<file path="config.mk">
export PLATFORM = ihp-sg13g2
export DESIGN_NAME = mem_stage_flat
export DESIGN_NICKNAME = d
export VERILOG_FILES = /design/src/rtl/cpu_pkg.sv /design/src/rtl/mem_stage_if.sv /design/src/rtl/mem_bus_fsm.sv /design/src/rtl/mem_stage.sv /design/src/flat_wrapper.sv
export SDC_FILE = /design/constraint.sdc
export NUM_CORES = 1
export LEC_CHECK = 0
export BUFFER_PORTS_ARGS = -buffer_cell sg13g2_buf_2
export CAP_MARGIN = 20
export CORE_ASPECT_RATIO = 1.4
export CORE_MARGIN = 20
export CORE_UTILIZATION = 50
export CTS_BUF_LIST = sg13g2_buf_16
export DETAILED_ROUTE_END_ITERATION = 7
export HOLD_SLACK_MARGIN = 0.12
export PLACE_DENSITY = 0.9
export SYNTH_ARGS = -nofsm -noshare
export SYNTH_HDL_FRONTEND = slang
export SYNTH_SLANG_ARGS = --single-unit
</file>
<file path="constraint.sdc">
create_clock -name CLK -period 1.9 [get_ports CLK]
set_input_delay 0.19 -clock CLK [delete_from_list [all_inputs] [get_ports CLK]]
set_output_delay 0.19 -clock CLK [all_outputs]
set_load 0.01 [all_outputs]
</file>
<file path="src/rtl/cpu_pkg.sv">
// -----------------------------------------------------------------------------
// cpu_pkg
// Shared definitions for the memory stage:
//   - MEMctrl bit positions (RD, WR, IO, WORD, LDSEL)
//   - bus sequencer state encoding
//   - mapper register window base address and a range-test helper
// -----------------------------------------------------------------------------
package cpu_pkg;

    // MEMctrl bit indices; bits [6:5] carry nothing for this stage.
    localparam int MC_RD    = 0;
    localparam int MC_WR    = 1;
    localparam int MC_IO    = 2;
    localparam int MC_WORD  = 3;
    localparam int MC_LDSEL = 4;

    // Mapper registers occupy the top four bytes of memory space.
    localparam logic [15:0] MAPPER_BASE = 16'hFFFC;

    typedef enum logic [1:0] {
        ST_IDLE   = 2'b00,
        ST_ACC_LO = 2'b01,
        ST_ACC_HI = 2'b10
    } mem_state_e;

    function automatic logic is_mapper(input logic [15:0] addr);
        return (addr >= MAPPER_BASE);
    endfunction

endpackage

</file>
<file path="src/rtl/mem_stage_if.sv">
// -----------------------------------------------------------------------------
// mem_stage_if
// Byte-wide memory bus between the memory stage (master) and memory/IO
// (slave).
//   mem_addr  [15:0]  byte address          master -> slave
//   mem_wdata [7:0]   store data            master -> slave
//   mem_rd, mem_wr    access strobes        master -> slave
//   mem_io            IO space select       master -> slave
//   mem_rdata [7:0]   load data             slave  -> master
//   mem_ack           access complete       slave  -> master
//
// Handshake: a byte access is requested while mem_rd or mem_wr is high.
// The master holds address, data, strobes and mem_io stable until the slave
// raises mem_ack; the access completes on the rising edge that ends the
// cycle in which mem_ack is high, and mem_rdata is sampled in that same
// cycle. mem_ack outside a request is ignored.
// -----------------------------------------------------------------------------
interface mem_stage_if;
    logic [15:0] mem_addr;
    logic [7:0]  mem_wdata;
    logic        mem_rd;
    logic        mem_wr;
    logic        mem_io;
    logic [7:0]  mem_rdata;
    logic        mem_ack;

    modport master (
        output mem_addr,
        output mem_wdata,
        output mem_rd,
        output mem_wr,
        output mem_io,
        input  mem_rdata,
        input  mem_ack
    );

    modport slave (
        input  mem_addr,
        input  mem_wdata,
        input  mem_rd,
        input  mem_wr,
        input  mem_io,
        output mem_rdata,
        output mem_ack
    );
endinterface

</file>
<file path="src/rtl/mem_bus_fsm.sv">
// -----------------------------------------------------------------------------
// mem_bus_fsm
// Sequences one memory instruction into one or two byte accesses on the
// memory bus. All bus outputs are registered and change only on state
// transitions, so they hold while the slave withholds mem_ack.
// Ports:
//   clk_i, rst_ni      clock, asynchronous active-low reset
//   mem_op_i           instruction in the EXE latch is a memory op
//   rd_i, wr_i         effective read / write (read wins when both set)
//   io_i, word_i       IO space, 16-bit access request
//   addr_lo_i          first byte address
//   addr_hi_i          second byte address (addr_lo_i + 1, wrapping)
//   wdata_i            16-bit store data
//   bus                memory bus, master side
//   final_ack_o        last byte of the instruction completes this cycle
//   load_data_o        assembled load data, valid with final_ack_o
//   state_o            current sequencer state
// -----------------------------------------------------------------------------
module mem_bus_fsm
    import cpu_pkg::*;
(
    input  logic        clk_i,
    input  logic        rst_ni,
    input  logic        mem_op_i,
    input  logic        rd_i,
    input  logic        wr_i,
    input  logic        io_i,
    input  logic        word_i,
    input  logic [15:0] addr_lo_i,
    input  logic [15:0] addr_hi_i,
    input  logic [15:0] wdata_i,
    mem_stage_if.master bus,
    output logic        final_ack_o,
    output logic [15:0] load_data_o,
    output mem_state_e  state_o
);

    mem_state_e  state_q;
    logic        rd_q;
    logic        wr_q;
    logic        io_q;
    logic [15:0] addr_q;
    logic [7:0]  wdata_q;
    logic [7:0]  lo_byte_q;
    logic        two_byte;

    // IO space is byte-wide: WORD is honoured for memory space only.
    assign two_byte = word_i & ~io_i;

    always_ff @(posedge clk_i or negedge rst_ni) begin
        if (!rst_ni) begin
            state_q   <= ST_IDLE;
            rd_q      <= 1'b0;
            wr_q      <= 1'b0;
            io_q      <= 1'b0;
            addr_q    <= 16'h0000;
            wdata_q   <= 8'h00;
            lo_byte_q <= 8'h00;
        end else begin
            case (state_q)
                ST_IDLE: begin
                    if (mem_op_i) begin
                        state_q <= ST_ACC_LO;
                        rd_q    <= rd_i;
                        wr_q    <= wr_i;
                        io_q    <= io_i;
                        addr_q  <= addr_lo_i;
                        wdata_q <= wdata_i[7:0];
                    end
                end
                ST_ACC_LO: begin
                    if (bus.mem_ack) begin
                        lo_byte_q <= bus.mem_rdata;
                        if (two_byte) begin
                            state_q <= ST_ACC_HI;
                            addr_q  <= addr_hi_i;
                            wdata_q <= wdata_i[15:8];
                        end else begin
                            state_q <= ST_IDLE;
                            rd_q    <= 1'b0;
                            wr_q    <= 1'b0;
                            io_q    <= 1'b0;
                        end
                    end
                end
                ST_ACC_HI: begin
                    if (bus.mem_ack) begin
                        state_q <= ST_IDLE;
                        rd_q    <= 1'b0;
                        wr_q    <= 1'b0;
                        io_q    <= 1'b0;
                    end
                end
                default: begin
                    state_q <= ST_IDLE;
                    rd_q    <= 1'b0;
                    wr_q    <= 1'b0;
                    io_q    <= 1'b0;
                end
            endcase
        end
    end

    assign bus.mem_addr  = addr_q;
    assign bus.mem_wdata = wdata_q;
    assign bus.mem_rd    = rd_q;
    assign bus.mem_wr    = wr_q;
    assign bus.mem_io    = io_q;

    assign final_ack_o = bus.mem_ack &
                         (((state_q == ST_ACC_LO) & ~two_byte) |
                          (state_q == ST_ACC_HI));

    // The final byte arrives in the same cycle the WB latch loads, so it is
    // taken straight from the bus; only the low byte of a word is buffered.
    assign load_data_o = (state_q == ST_ACC_HI) ? {bus.mem_rdata, lo_byte_q}
                                                : {8'h00, bus.mem_rdata};

    assign state_o = state_q;

endmodule

</file>
<file path="src/rtl/mem_stage.sv">
// -----------------------------------------------------------------------------
// mem_stage
// Pipeline memory stage: performs byte/word loads and stores through a
// byte-wide bus, stalls upstream while an access is outstanding, and owns
// the MEM/WB latch.
// Ports:
//   CLK, RST            clock, asynchronous active-low reset
//   Wr_id_in            destination register (0 = no write)
//   Fmask_in, Flags_in  flag-write mask and ALU flags
//   MEMctrl             [0] RD [1] WR [2] IO [3] WORD [4] LDSEL
//   Result_in           ALU result / access address
//   Src1_in             store data
//   EOI_in, seqNPC_in   end of instruction, sequential next PC
//   bus                 memory bus, master side
//   mem_pipe_stall      hold EXE latch and all upstream stages
//   WB_*                MEM/WB latch outputs
//   paging_RQ           one-cycle pulse after a mapper-register write
//   dbg_state_o         bus sequencer state
// -----------------------------------------------------------------------------
module mem_stage
    import cpu_pkg::*;
(
    input  logic        CLK,
    input  logic        RST,
    input  logic [4:0]  Wr_id_in,
    input  logic [7:0]  Fmask_in,
    input  logic [7:0]  Flags_in,
    input  logic [6:0]  MEMctrl,
    input  logic [15:0] Result_in,
    input  logic [15:0] Src1_in,
    input  logic        EOI_in,
    input  logic [15:0] seqNPC_in,
    mem_stage_if.master bus,
    output logic        mem_pipe_stall,
    output logic [15:0] WB_Result,
    output logic [4:0]  WB_Wr_id,
    output logic [7:0]  WB_Flags,
    output logic [7:0]  WB_Fmask,
    output logic        WB_EOI,
    output logic [15:0] WB_seqNPC,
    output logic        paging_RQ,
    output mem_state_e  dbg_state_o
);

    logic        rd_eff;
    logic        wr_eff;
    logic        io_sel;
    logic        word_sel;
    logic        mem_op;
    logic        final_ack;
    logic [15:0] load_data;
    logic [15:0] addr_hi;
    logic        map_hit;
    logic        unused_memctrl;

    logic [15:0] wb_result_q;
    logic [4:0]  wb_wr_id_q;
    logic [7:0]  wb_flags_q;
    logic [7:0]  wb_fmask_q;
    logic        wb_eoi_q;
    logic [15:0] wb_seqnpc_q;
    logic        paging_q;

    assign unused_memctrl = ^MEMctrl[6:5];

    // RD and WR together behave as a plain read.
    assign rd_eff   = MEMctrl[MC_RD];
    assign wr_eff   = MEMctrl[MC_WR] & ~MEMctrl[MC_RD];
    assign io_sel   = MEMctrl[MC_IO];
    assign word_sel = MEMctrl[MC_WORD];
    assign mem_op   = rd_eff | wr_eff;
    assign addr_hi  = Result_in + 16'd1;

    mem_bus_fsm u_bus_fsm (
        .clk_i       (CLK),
        .rst_ni      (RST),
        .mem_op_i    (mem_op),
        .rd_i        (rd_eff),
        .wr_i        (wr_eff),
        .io_i        (io_sel),
        .word_i      (word_sel),
        .addr_lo_i   (Result_in),
        .addr_hi_i   (addr_hi),
        .wdata_i     (Src1_in),
        .bus         (bus),
        .final_ack_o (final_ack),
        .load_data_o (load_data),
        .state_o     (dbg_state_o)
    );

    assign mem_pipe_stall = mem_op & ~final_ack;

    // A word store touches Result_in and Result_in+1 (wrapping), so 0xFFFB
    // and 0xFFFF both reach the mapper window.
    assign map_hit = is_mapper(Result_in) |
                     (word_sel & ~io_sel & is_mapper(addr_hi));

    always_ff @(posedge CLK or negedge RST) begin
        if (!RST) begin
            wb_result_q <= 16'h0000;
            wb_wr_id_q  <= 5'd0;
            wb_flags_q  <= 8'h00;
            wb_fmask_q  <= 8'h00;
            wb_eoi_q    <= 1'b0;
            wb_seqnpc_q <= 16'h0000;
            paging_q    <= 1'b0;
        end else if (!mem_pipe_stall) begin
            wb_result_q <= MEMctrl[MC_LDSEL] ? load_data : Result_in;
            wb_wr_id_q  <= Wr_id_in;
            wb_flags_q  <= Flags_in;
            wb_fmask_q  <= Fmask_in;
            wb_eoi_q    <= EOI_in;
            wb_seqnpc_q <= seqNPC_in;
            // With no stall, a memory op here is completing its last byte.
            paging_q    <= mem_op & wr_eff & ~io_sel & map_hit;
        end else begin
            // Bubble: nothing architectural is written while stalled.
            wb_wr_id_q  <= 5'd0;
            wb_fmask_q  <= 8'h00;
            wb_eoi_q    <= 1'b0;
            paging_q    <= 1'b0;
        end
    end

    assign WB_Result = wb_result_q;
    assign WB_Wr_id  = wb_wr_id_q;
    assign WB_Flags  = wb_flags_q;
    assign WB_Fmask  = wb_fmask_q;
    assign WB_EOI    = wb_eoi_q;
    assign WB_seqNPC = wb_seqnpc_q;
    assign paging_RQ = paging_q;

endmodule

</file>
<file path="src/flat_wrapper.sv">
// flat-port wrapper written by rule: the top's interface ports become plain ports
module mem_stage_flat import cpu_pkg::*;
  (CLK, RST, Wr_id_in, Fmask_in, Flags_in, MEMctrl, Result_in, Src1_in, EOI_in, seqNPC_in, mem_pipe_stall, WB_Result, WB_Wr_id, WB_Flags, WB_Fmask, WB_EOI, WB_seqNPC, paging_RQ, dbg_state_o, bus_mem_addr, bus_mem_wdata, bus_mem_rd, bus_mem_wr, bus_mem_io, bus_mem_rdata, bus_mem_ack);
  mem_stage_if bus_i ();
  input  logic CLK;
  input  logic RST;
  input  logic [4:0] Wr_id_in;
  input  logic [7:0] Fmask_in;
  input  logic [7:0] Flags_in;
  input  logic [6:0] MEMctrl;
  input  logic [15:0] Result_in;
  input  logic [15:0] Src1_in;
  input  logic EOI_in;
  input  logic [15:0] seqNPC_in;
  output logic mem_pipe_stall;
  output logic [15:0] WB_Result;
  output logic [4:0] WB_Wr_id;
  output logic [7:0] WB_Flags;
  output logic [7:0] WB_Fmask;
  output logic WB_EOI;
  output logic [15:0] WB_seqNPC;
  output logic paging_RQ;
  output mem_state_e dbg_state_o;
  output wire logic [$bits(bus_i.mem_addr)-1:0] bus_mem_addr;
  output wire logic [$bits(bus_i.mem_wdata)-1:0] bus_mem_wdata;
  output wire logic [$bits(bus_i.mem_rd)-1:0] bus_mem_rd;
  output wire logic [$bits(bus_i.mem_wr)-1:0] bus_mem_wr;
  output wire logic [$bits(bus_i.mem_io)-1:0] bus_mem_io;
  input wire logic [$bits(bus_i.mem_rdata)-1:0] bus_mem_rdata;
  input wire logic [$bits(bus_i.mem_ack)-1:0] bus_mem_ack;
  assign bus_mem_addr = bus_i.mem_addr;
  assign bus_mem_wdata = bus_i.mem_wdata;
  assign bus_mem_rd = bus_i.mem_rd;
  assign bus_mem_wr = bus_i.mem_wr;
  assign bus_mem_io = bus_i.mem_io;
  assign bus_i.mem_rdata = bus_mem_rdata;
  assign bus_i.mem_ack = bus_mem_ack;
  mem_stage u_core (.CLK(CLK), .RST(RST), .Wr_id_in(Wr_id_in), .Fmask_in(Fmask_in), .Flags_in(Flags_in), .MEMctrl(MEMctrl), .Result_in(Result_in), .Src1_in(Src1_in), .EOI_in(EOI_in), .seqNPC_in(seqNPC_in), .bus(bus_i), .mem_pipe_stall(mem_pipe_stall), .WB_Result(WB_Result), .WB_Wr_id(WB_Wr_id), .WB_Flags(WB_Flags), .WB_Fmask(WB_Fmask), .WB_EOI(WB_EOI), .WB_seqNPC(WB_seqNPC), .paging_RQ(paging_RQ), .dbg_state_o(dbg_state_o));
endmodule
</file>
==> results of run 1 <==
## metal layers
metal   routed length, µm  vias to the layer above
Metal1                  -                     1741
Metal2              11100                     1573
Metal3               6730                      118
Metal4                803                        2
Metal5                 15                        -
## cell usage in the layout, fill, tap and decap left out
cell type and instances:
nor4_2 1, or2_2 1, dlygate4sd3_1 12, nand2_2 1, o21ai_1 13, inv_1 20, mux2_2 1, and4_1 1
nand2b_1 5, nor4_1 6, nand3b_1 5, xnor2_1 7, mux2_1 94, nand4_1 5, dfrbpq_1 92, nand2_1 10
nor3_1 8, nor2b_1 18, nand3_1 14, buf_4 1, or4_2 2, buf_2 171, a221oi_1 2, nor2_1 7
xor2_1 5, buf_8 1, buf_16 17, or3_1 1, and2_1 4, or2_1 4, a21oi_1 3, a22oi_1 2
buf_1 37
## power by group
| group | switching [W] | internal (W) | total, W |
|---|---|---|---|
| clock | 0.000578 | 0.00130 | 0.00187 |
| combinational | 0.000509 | 0.000628 | 0.00114 |
| sequential | 0.000147 | 0.00319 | 0.00334 |
| total | 0.00123 | 0.00511 | 0.00635 |
## sequential cells by signal, indices dropped and copies added (netlist names)
register and count:
u_core.WB_Result 16, u_core.WB_seqNPC 16, u_core.u_bus_fsm.bus.mem_addr 16, u_core.WB_Flags 8, u_core.WB_Fmask 8, u_core.u_bus_fsm.bus.mem_wdata 8, u_core.u_bus_fsm.lo_byte_q 8, u_core.WB_Wr_id 5
u_core.u_bus_fsm.state_o 2, u_core.WB_EOI 1, u_core.paging_RQ 1, u_core.u_bus_fsm.bus.mem_io 1, u_core.u_bus_fsm.bus.mem_rd 1, u_core.u_bus_fsm.bus.mem_wr 1
## logic make-up (layout without fill, tap and decap cells)
kind of cell	count (synthesis)	in the layout
xor gates and xnor gates	12	12
buffers and inverters	35	259
and+or+nand+nor	93	93
muxes	95	95
DFF	92	92
AOI/OAI and AO/OA	20	20
## cell usage after synthesis
master	instances	area share (%)
a22oi_1	2	0.28
nor2b_1	18	2.1
o21ai_1	13	1.5
nor4_2	1	0.28
nand4_1	5	0.70
and2_1	4	0.46
and4_1	1	0.19
a221oi_1	2	0.37
buf_8	4	1.2
xnor2_1	7	1.3
nor2_1	7	0.65
or4_2	2	0.42
mux2_1	94	22
or2_2	1	0.14
inv_1	16	1.1
buf_1	5	0.46
buf_4	5	0.93
xor2_1	5	0.93
nand2_2	1	0.14
nand2_1	10	0.93
a21oi_1	3	0.35
or3_1	1	0.16
mux2_2	1	0.25
buf_2	5	0.58
dfrbpq_1	92	58
nor4_1	6	0.83
nor3_1	8	0.93
or2_1	4	0.46
nand2b_1	5	0.58
nand3_1	14	1.6
nand3b_1	5	0.81
## final cells by class
type / instances / area (µm²) / area share, %
clock buffer: 17 / 771 / 7.40
clock inverter: 4 / 21.8 / 0.209
inverter: 16 / 87.1 / 0.835
multi-input combinational: 220 / 2990 / 28.6
sequential: 92 / 4510 / 43.2
timing repair buffer: 222 / 2050 / 19.7
## stage by stage
stage          setup slack (ns)  util [%]  hold slack (ns)
2_1_floorplan             0.799         -            0.279
3_3_place_gp              0.418      62.5            0.292
3_5_place_dp              0.339      62.5            0.308
4_1_cts                   0.228      69.1            0.122
5_1_grt                  0.0839      69.1            0.127
6_report                  0.207      69.1            0.146
## worst min-delay path by stage
| stage | endpoint | cells past startpoint |
|---|---|---|
| 2_1_floorplan | u_core.WB_EOI$_DFF_PN0_ | 1 |
| 3_3_place_gp | u_core.u_bus_fsm.bus.mem_wr$_DFFE_PN0P_ | 2 |
| 3_5_place_dp | u_core.u_bus_fsm.bus.mem_rd$_DFFE_PN0P_ | 2 |
| 4_1_cts | u_core.WB_Fmask[1]$_DFF_PN0_ | 2 |
| 5_1_grt | u_core.WB_Fmask[5]$_DFF_PN0_ | 2 |
| 6_report | u_core.WB_Fmask[1]$_DFF_PN0_ | 2 |
==> impl_metrics.yaml, run 1 <==
drt:
  dr.pass1.iters: 4
  via_count: 3434
  avgRoutedWirePerCell_um: 32.7
  finalWirelength_mm: 18.7
  drc: 0
  drt.antenna.violating_nets: 0
  vias_per_cell: 6.01
  drtIter0Drc: 273
run_status:
  violations: "max-fanout violations"
  outcome: "finished with violations"
setup_path:
  path_common_cell: "buf_1"
  crit_arrival_ns: 1.50
  ff2ff_path_depth: 7
  r2r-end: "u_core.WB_Result[4]$_DFFE_PN0N_"
  r2r_setup_slack_ns: 0.34
  r2r_start: "u_core.u_bus_fsm.state_o[0]$_DFFE_PN0P_"
  end_kind: "output port"
  startpoint: "u_core.u_bus_fsm.state_o[0]$_DFFE_PN0P_"
  path_class: "reg2out"
  path_cells: "buf_1 -> nand2b_1 -> o21ai_1 -> a21oi_1 -> buf_1 -> buf_1 -> buf_2"
  slowest_delay_ns: 0.23
  cp_num_cells: 7
  startpoint_type: "flop"
  slowest_stage: "dfrbpq_1"
  endpoint: "mem_pipe_stall"
  crit_required_ns: 1.71
  crit_family: "buffers and inverters"
  path_max_fanout: 7
  path_buf_inv: 4
timing:
  finalSetupViolCount: 0
  timing.final.crit_share_pct: 89.1
  drv_fanout: 1
  slew_headroom_pct: 83.0
  clock_skew_ns: 0.00553
  rsz0062_at_grt: "no"
  final_max_slew_viol_count: 0
  period_needed_ns: 1.69
  setup_tns_ns: 0
  fmax_mhz: 591
  hold_viol: 0
  tightest_slew_ns: 0.425
grt:
  metal3_usage_pct: 11.2
  gr-usage-metal2_pct: 27.4
  grt_antenna_before_repair: 0
  grt.total_usage_pct: 9.17
  grt_pass1_vias: 3419
  grt_first_pass_wirelength_mm: 27.1
  busiest_layer: "Metal2"
  use_metal4_pct: 0.133
  gr-total-overflow: 0
  grt_max_degree: 17
min_path:
  min-delay-start: "Fmask_in[1]"
  min_path_type: "in2reg"
clocking:
  cts_buffers: 17
  clock_latency_ns: 0.21
  cts.repair.resized: 0
  cts_hold_buf: 12
  cts.clk_slew.worst_paths_ns: 0.02
  h-tree-depth: 4
  clockBufferDepth: 2
  post-cts-setup-buffers: 0
  cts_tree: "built"
  root_buffer: "buf_16"
  clock_sinks: 92
yosys:
  synth_nets: 435
  avgSynthCellArea_um2: 22.6
  synthCells: 347
  ys_ff_latch: 92
  synthMuxAreaShare_pct: 22.0
  synthXorXnorAreaFrac_pct: 2.22
  yosys_warnings: 1
  syn_area_um2: 7830
  yosys.area_share.simple_pct: 11.4
  synth_compound_area_share_pct: 2.50
  synth_comb_area_leader: "multiplexers"
  synth_cell_type_count: 31
  seq_area_frac_synth_pct: 57.6
pwr:
  finalPower_w: 0.00635
  leakage_nw: 385
  vdd_drop_max_uv: 8710
  cellPowerDensity_nw_per_um2: 609
final_layout:
  layout.cells.non_filler: 571
  drive_gt1_share_pct: 34.3
  fillers: 663
  diodes: 0
  design_area_um2: 10400
  final_nets: 657
  area_growth_pct: 33.2
placement:
  post-dp-hpwl_mm: 15.0
  post-place-cells: 538
  io_buffers: 170
  place_area_um2: 9440
  place.gp.congestion: 0.585
flow_run:
  maxCapViolCount: 0
floorplan:
  die_w_um: 146
  initial_utilization_pct: 51.9
  pin_count: 173
  die_area_um2: 27400
  die_y_um: 188
  rows: 38
  n_tap_cell: 0
  fp.coreArea_um2: 15100
Power figures use the tool's default switching activity.
==> run 2: changes to the inputs <==
--- a/config.mk
+++ b/config.mk
@@ -6,4 +6,5 @@
 export NUM_CORES = 1
 export LEC_CHECK = 0
+export ABC_AREA = 0
 export BUFFER_PORTS_ARGS = -buffer_cell sg13g2_buf_2
 export CAP_MARGIN = 20
==> constraint.sdc (replaced) <==
create_clock -name CLK -period 1.9 [get_ports CLK]
set_input_delay 0.19 -clock CLK [delete_from_list [all_inputs] [get_ports CLK]]
set_output_delay 0.19 -clock CLK [all_outputs]
set_load 0.05 [all_outputs]
==> run 2 against run 1 <==
Against the previous run:
- the run still ends with max-fanout violations unresolved
- global-route usage is 0.14 points lower
- critical path depth is 1 lower
- combinational power is 52% higher
- utilization is 0.76 points lower
- critical path type unchanged
==> impl_metrics.yaml, run 2 (synthesis results as in run 1) <==
clocking:
  root_buffer: "buf_16"
  cts.repair.resized: 0
  cts_buffers: 17
  clock_sinks: 92
  h-tree-depth: 4
  cts_hold_buf: 5
  clock_latency_ns: 0.22
  clockBufferDepth: 2
  cts_tree: "built"
  post-cts-setup-buffers: 0
  cts.clk_slew.worst_paths_ns: 0.02
setup_path:
  path_max_fanout: 7
  end_kind: "output port"
  crit_required_ns: 1.71
  path_common_cell: "buf_1"
  startpoint_type: "flop"
  slowest_stage: "a21oi_1"
  slowest_delay_ns: 0.33
  ff2ff_path_depth: 7
  path_buf_inv: 3
  r2r_start: "u_core.u_bus_fsm.state_o[0]$_DFFE_PN0P_"
  r2r_setup_slack_ns: 0.33
  crit_family: "buffers and inverters"
  crit_arrival_ns: 1.51
  path_cells: "buf_1 -> nand2b_1 -> o21ai_1 -> a21oi_1 -> buf_1 -> buf_2"
  path_class: "reg2out"
  r2r-end: "u_core.WB_seqNPC[7]$_DFFE_PN0N_"
timing:
  finalSetupViolCount: 0
  timing.final.crit_share_pct: 89.6
  setup_ws_ns: 0.197
  hold_viol: 0
  clock_skew_ns: 0.0140
  final_max_slew_viol_count: 0
  drv_fanout: 1
  slew_headroom_pct: 84.9
  period_needed_ns: 1.70
  rsz0062_at_grt: "no"
  tightest_slew_ns: 0.379
  setup_tns_ns: 0
  fmax_mhz: 587
grt:
  grt_max_degree: 17
  grt_pass1_vias: 3484
  grt_antenna_before_repair: 0
  grt.total_usage_pct: 9.03
  gr-total-overflow: 0
  grt_first_pass_wirelength_mm: 26.9
drt:
  avgRoutedWirePerCell_um: 32.7
  drt.antenna.violating_nets: 0
  routed-wl-metal4_um: 708
  finalWirelength_mm: 18.4
  dr.pass1.iters: 4
  vias_per_cell: 6.03
  via_count: 3397
  drc: 0
  drtIter0Drc: 204
  routed.top_layer: "Metal4"
  drt-metal2-wl_mm: 10.9
  wl_metal3_mm: 6.82
final_layout:
  area_growth_pct: 31.7
  final_common_cell: "buf_2"
  drive_gt1_share_pct: 35.5
  fillers: 667
  layout.cells.non_filler: 563
  final_cell_mix: "buf_2 (175), mux2_1 (94), dfrbpq_1 (92), buf_1 (32), inv_1 (20)"
  final_nets: 649
  diodes: 0
pwr:
  switchingPower_w: 0.00183
  leakage_nw: 389
  p_comb_share_pct: 24.9
  seqPwrFrac_pct: 48.1
  cellPowerDensity_nw_per_um2: 674
  vdd_drop_max_uv: 6210
  intPower_w: 0.00512
  clkPwrFrac_pct: 27.0
  switching_share_pct: 26.3
placement:
  post-dp-hpwl_mm: 15.0
  post-place-cells: 537
  place_ws_ns: 0.345
  io_buffers: 170
  place.gp.congestion: 0.583
run_status:
  outcome: "finished with violations"
  violations: "max-fanout violations"
min_path:
  min_path_type: "in2reg"
  hold_end: "u_core.WB_EOI$_DFF_PN0_"
  holdPathStages: 2
  min-delay-start: "EOI_in"
floorplan:
  die_y_um: 188
  fp.coreArea_um2: 15100
  n_tap_cell: 0
  die_w_um: 146
  die_area_um2: 27400
  initial_utilization_pct: 51.9
  pin_count: 173
  rows: 38
flow_run:
  maxCapViolCount: 0
==> run 2: final cells by class <==
class	instances	area (µm²)	share of cell area, %
clock buffers	17	771	7.48
flip-flops and latches	92	4510	43.7
multi-input cells	220	2990	29.0
clock inverters	4	21.8	0.211
inverters	16	87.1	0.844
repair buffers	214	1940	18.8
==> run 2: how the worst max path moves through the flow <==
stage,start,end,cells after the start
2_1_floorplan,u_core.u_bus_fsm.state_o[1]$_DFFE_PN0P_,u_core.WB_Result[6]$_DFFE_PN0N_,6
3_3_place_gp,MEMctrl[3],u_core.WB_seqNPC[7]$_DFFE_PN0N_,7
3_5_place_dp,MEMctrl[3],u_core.WB_seqNPC[7]$_DFFE_PN0N_,7
4_1_cts,u_core.u_bus_fsm.state_o[0]$_DFFE_PN0P_,mem_pipe_stall,6
5_1_grt,u_core.u_bus_fsm.state_o[0]$_DFFE_PN0P_,mem_pipe_stall,6
6_report,u_core.u_bus_fsm.state_o[0]$_DFFE_PN0P_,mem_pipe_stall,6
==> run 2: power groups by stage <==
stage | registers (W) | clock network [W] | logic, W
after floorplan | 0.00399 | 0 | 0.000521
after global placement | 0.00334 | 0 | 0.00169
after detailed placement | 0.00336 | 0 | 0.00172
after CTS | 0.00335 | 0.00190 | 0.00174
after global routing | 0.00338 | 0.00196 | 0.00181
final | 0.00334 | 0.00188 | 0.00173
==> run 2: metal layers <==
metal | vias to the layer above | GRT usage (%)
Metal5 | - | 0
Metal2 | 1583 | 26.2
Metal1 | 1720 | -
Metal3 | 94 | 11.5
Metal4 | 0 | 0.166
==> run 2: per-stage QoR <==
step	utilization, %	total power, W	hold slack [ns]	area [µm²]
global route	68.3	0.00715	0.128	10300
detailed placement	62.5	0.00509	0.307	9440
floorplan	-	0.00452	0.279	7830
CTS	68.3	0.00698	0.134	10300
global placement	62.5	0.00503	0.294	9440
finish	68.3	0.00695	0.135	10300
==> run 3: changes to the inputs <==
CAP_MARGIN = default   (was 20)
GPL_TIMING_DRIVEN = 0   (was default)
clock period = 1.6 ns   (was 1.9 ns; I/O delays follow)
==> run 3 against run 2 <==
Against the previous run:
- sequential share of layout area is 2.3 points lower
- largest cell class unchanged
- worst setup slack worse by 0.14 ns
- combinational power is 24% higher
- the run still ends with max-fanout violations unresolved
==> impl_metrics.yaml, run 3 (synthesis results as in run 1) <==
placement:
  place_ws_ns: -0.191
  post-place-cells: 547
  post-dp-hpwl_mm: 15.5
  io_buffers: 168
  place.gp.congestion: 0.586
pwr:
  cellPowerDensity_nw_per_um2: 766
  leakage_nw: 365
  vdd_drop_max_uv: 6300
final_layout:
  area_growth_pct: 39.0
  fillers: 623
  final_cell_mix: "buf_2 (174), mux2_1 (94), dfrbpq_1 (92), buf_1 (36), dlygate4sd3_1 (28)"
  diodes: 0
  layout.cells.non_filler: 599
  final_nets: 685
  drive_gt1_share_pct: 35.1
  final_common_cell: "buf_2"
clocking:
  h-tree-depth: 4
  cts_tree: "built"
  root_buffer: "buf_16"
  cts.clk_slew.worst_paths_ns: 0.02
  clock_sinks: 92
  cts_buffers: 17
  clockBufferDepth: 2
  clock_latency_ns: 0.21
floorplan:
  fp.coreArea_um2: 15100
  initial_utilization_pct: 51.9
  pin_count: 173
  die_w_um: 146
  die_area_um2: 27400
  n_tap_cell: 0
  rows: 38
  die_y_um: 188
timing:
  tightest_slew_ns: 0.295
  timing.final.crit_share_pct: 96.3
  period_needed_ns: 1.54
  hold_viol: 0
  final_max_slew_viol_count: 0
  setup_ws_ns: 0.0600
  finalSetupViolCount: 0
  clock_skew_ns: 0.00596
  hold_slack_ns: 0.144
  drv_fanout: 1
  fmax_mhz: 649
  slew_headroom_pct: 88.2
setup_path:
  slowest_stage: "mux2_1"
  path_max_fanout: 8
  path_buf_inv: 5
  slowest_delay_ns: 0.22
  path_cells: "buf_2 -> nand2b_1 -> o21ai_1 -> a21oi_1 -> buf_4 -> buf_4 -> buf_8 -> buf_1 -> mux2_1"
  startpoint_type: "flop"
  crit_family: "buffers and inverters"
  path_class: "reg2reg"
  crit_required_ns: 1.69
  r2r_start: "u_core.u_bus_fsm.state_o[0]$_DFFE_PN0P_"
  end_kind: "flop"
  startpoint: "u_core.u_bus_fsm.state_o[0]$_DFFE_PN0P_"
  path_common_cell: "buf_4"
  crit_arrival_ns: 1.63
run_status:
  outcome: "finished with violations"
  violations: "max-fanout violations"
grt:
  grt_max_degree: 17
  grt_first_pass_wirelength_mm: 28.4
  grt.total_usage_pct: 9.53
  grt_antenna_before_repair: 0
  gr-total-overflow: 0
  grt_pass1_vias: 3664
min_path:
  min_path_type: "in2reg"
  min-delay-start: "MEMctrl[0]"
flow_run:
  maxCapViolCount: 0
drt:
  drt.antenna.violating_nets: 0
  drt-metal2-wl_mm: 11.8
  wl_metal3_mm: 7.28
  drtIter0Drc: 236
  dr.pass1.iters: 4
  drc: 0
  via_count: 3605
  routed-wl-metal4_um: 783
  avgRoutedWirePerCell_um: 33.1
  finalWirelength_mm: 19.8
  vias_per_cell: 6.02
[run 3: cell types whose count changed in the layout (fill, tap and decap cells not counted), sizes merged]
| cell | change |
|---|---|
| dlygate4sd3 | +23 |
| buf | +13 |
[run 3: area by class of cell]
| class | instances | area, µm² | area share (%) |
|---|---|---|---|
| Buffer | 19 | 249 | 2.28 |
| Clock buffer | 17 | 771 | 7.08 |
| Clock inverter | 4 | 21.8 | 0.200 |
| Inverter | 16 | 87.1 | 0.800 |
| Multi-Input combinational cell | 220 | 2990 | 27.5 |
| Sequential cell | 92 | 4510 | 41.4 |
| Timing Repair Buffer | 231 | 2260 | 20.8 |
[run 3: worst paths after layout]
path / end / slack (ns) / depth (start not counted)
min reg2reg: u_core.u_bus_fsm.bus.mem_addr[13]$_DFFE_PN0P_ / 0.31 / 2
max reg2reg: u_core.WB_Result[13]$_DFFE_PN0N_ / 0.06 / 9
min: u_core.u_bus_fsm.bus.mem_rd$_DFFE_PN0P_ / 0.14 / 3
min in group asynchronous: u_core.u_bus_fsm.bus.mem_addr[13]$_DFFE_PN0P_ / 0.44 / 3
max in group asynchronous: u_core.WB_Flags[1]$_DFFE_PN0N_ / 0.50 / 5
max: u_core.WB_Result[13]$_DFFE_PN0N_ / 0.06 / 9
[run 3: where the power goes]
| group | internal, W | switching [W] | total (W) |
|---|---|---|---|
| Clock | 0.00154 | 0.000684 | 0.00222 |
| Combinational | 0.000824 | 0.00132 | 0.00215 |
| Sequential | 0.00379 | 0.000178 | 0.00396 |
[run 3: worst min-delay path, delay by kind of cell]
family	cells	cell delay, ns
compound gates	1	0.05
buf+inv	1	0.07
simple gates	1	0.04
[run 3: metal layers]
| metal | GRT usage [%] | vias up | share of wire (%) |
|---|---|---|---|
| Metal5 | 0 | - | 0 |
| Metal4 | 0.332 | 0 | 3.9 |
| Metal3 | 12.3 | 129 | 37 |
| Metal2 | 27.4 | 1676 | 59 |
| Metal1 | - | 1800 | - |
[run 3: repair_timing]
| item | 4_1_cts | 5_1_grt |
|---|---|---|
| hold buffers | 16 | 12 |
| gates resized for setup | 4 | 2 |
| endpoints found under the hold margin | 16 | 12 |
| setup endpoints to repair | 33 | 12 |
| setup buffers | 0 | 2 |
| cloned | 0 | 0 |
| pin swaps | 1 | 2 |
[run 3: metrics by stage]
stage / power, W / TNS (ns) / util, % / instance area, µm²
6_report: 0.00834 / 0 / 72.1 / 10900
5_1_grt: 0.00859 / -0.325 / 72.1 / 10900
4_1_cts: 0.00833 / 0 / 70.6 / 10700
3_5_place_dp: 0.00607 / -4.68 / 63.5 / 9590
3_3_place_gp: 0.00599 / 0 / 61.9 / 9350
2_1_floorplan: 0.00536 / 0 / - / 7830
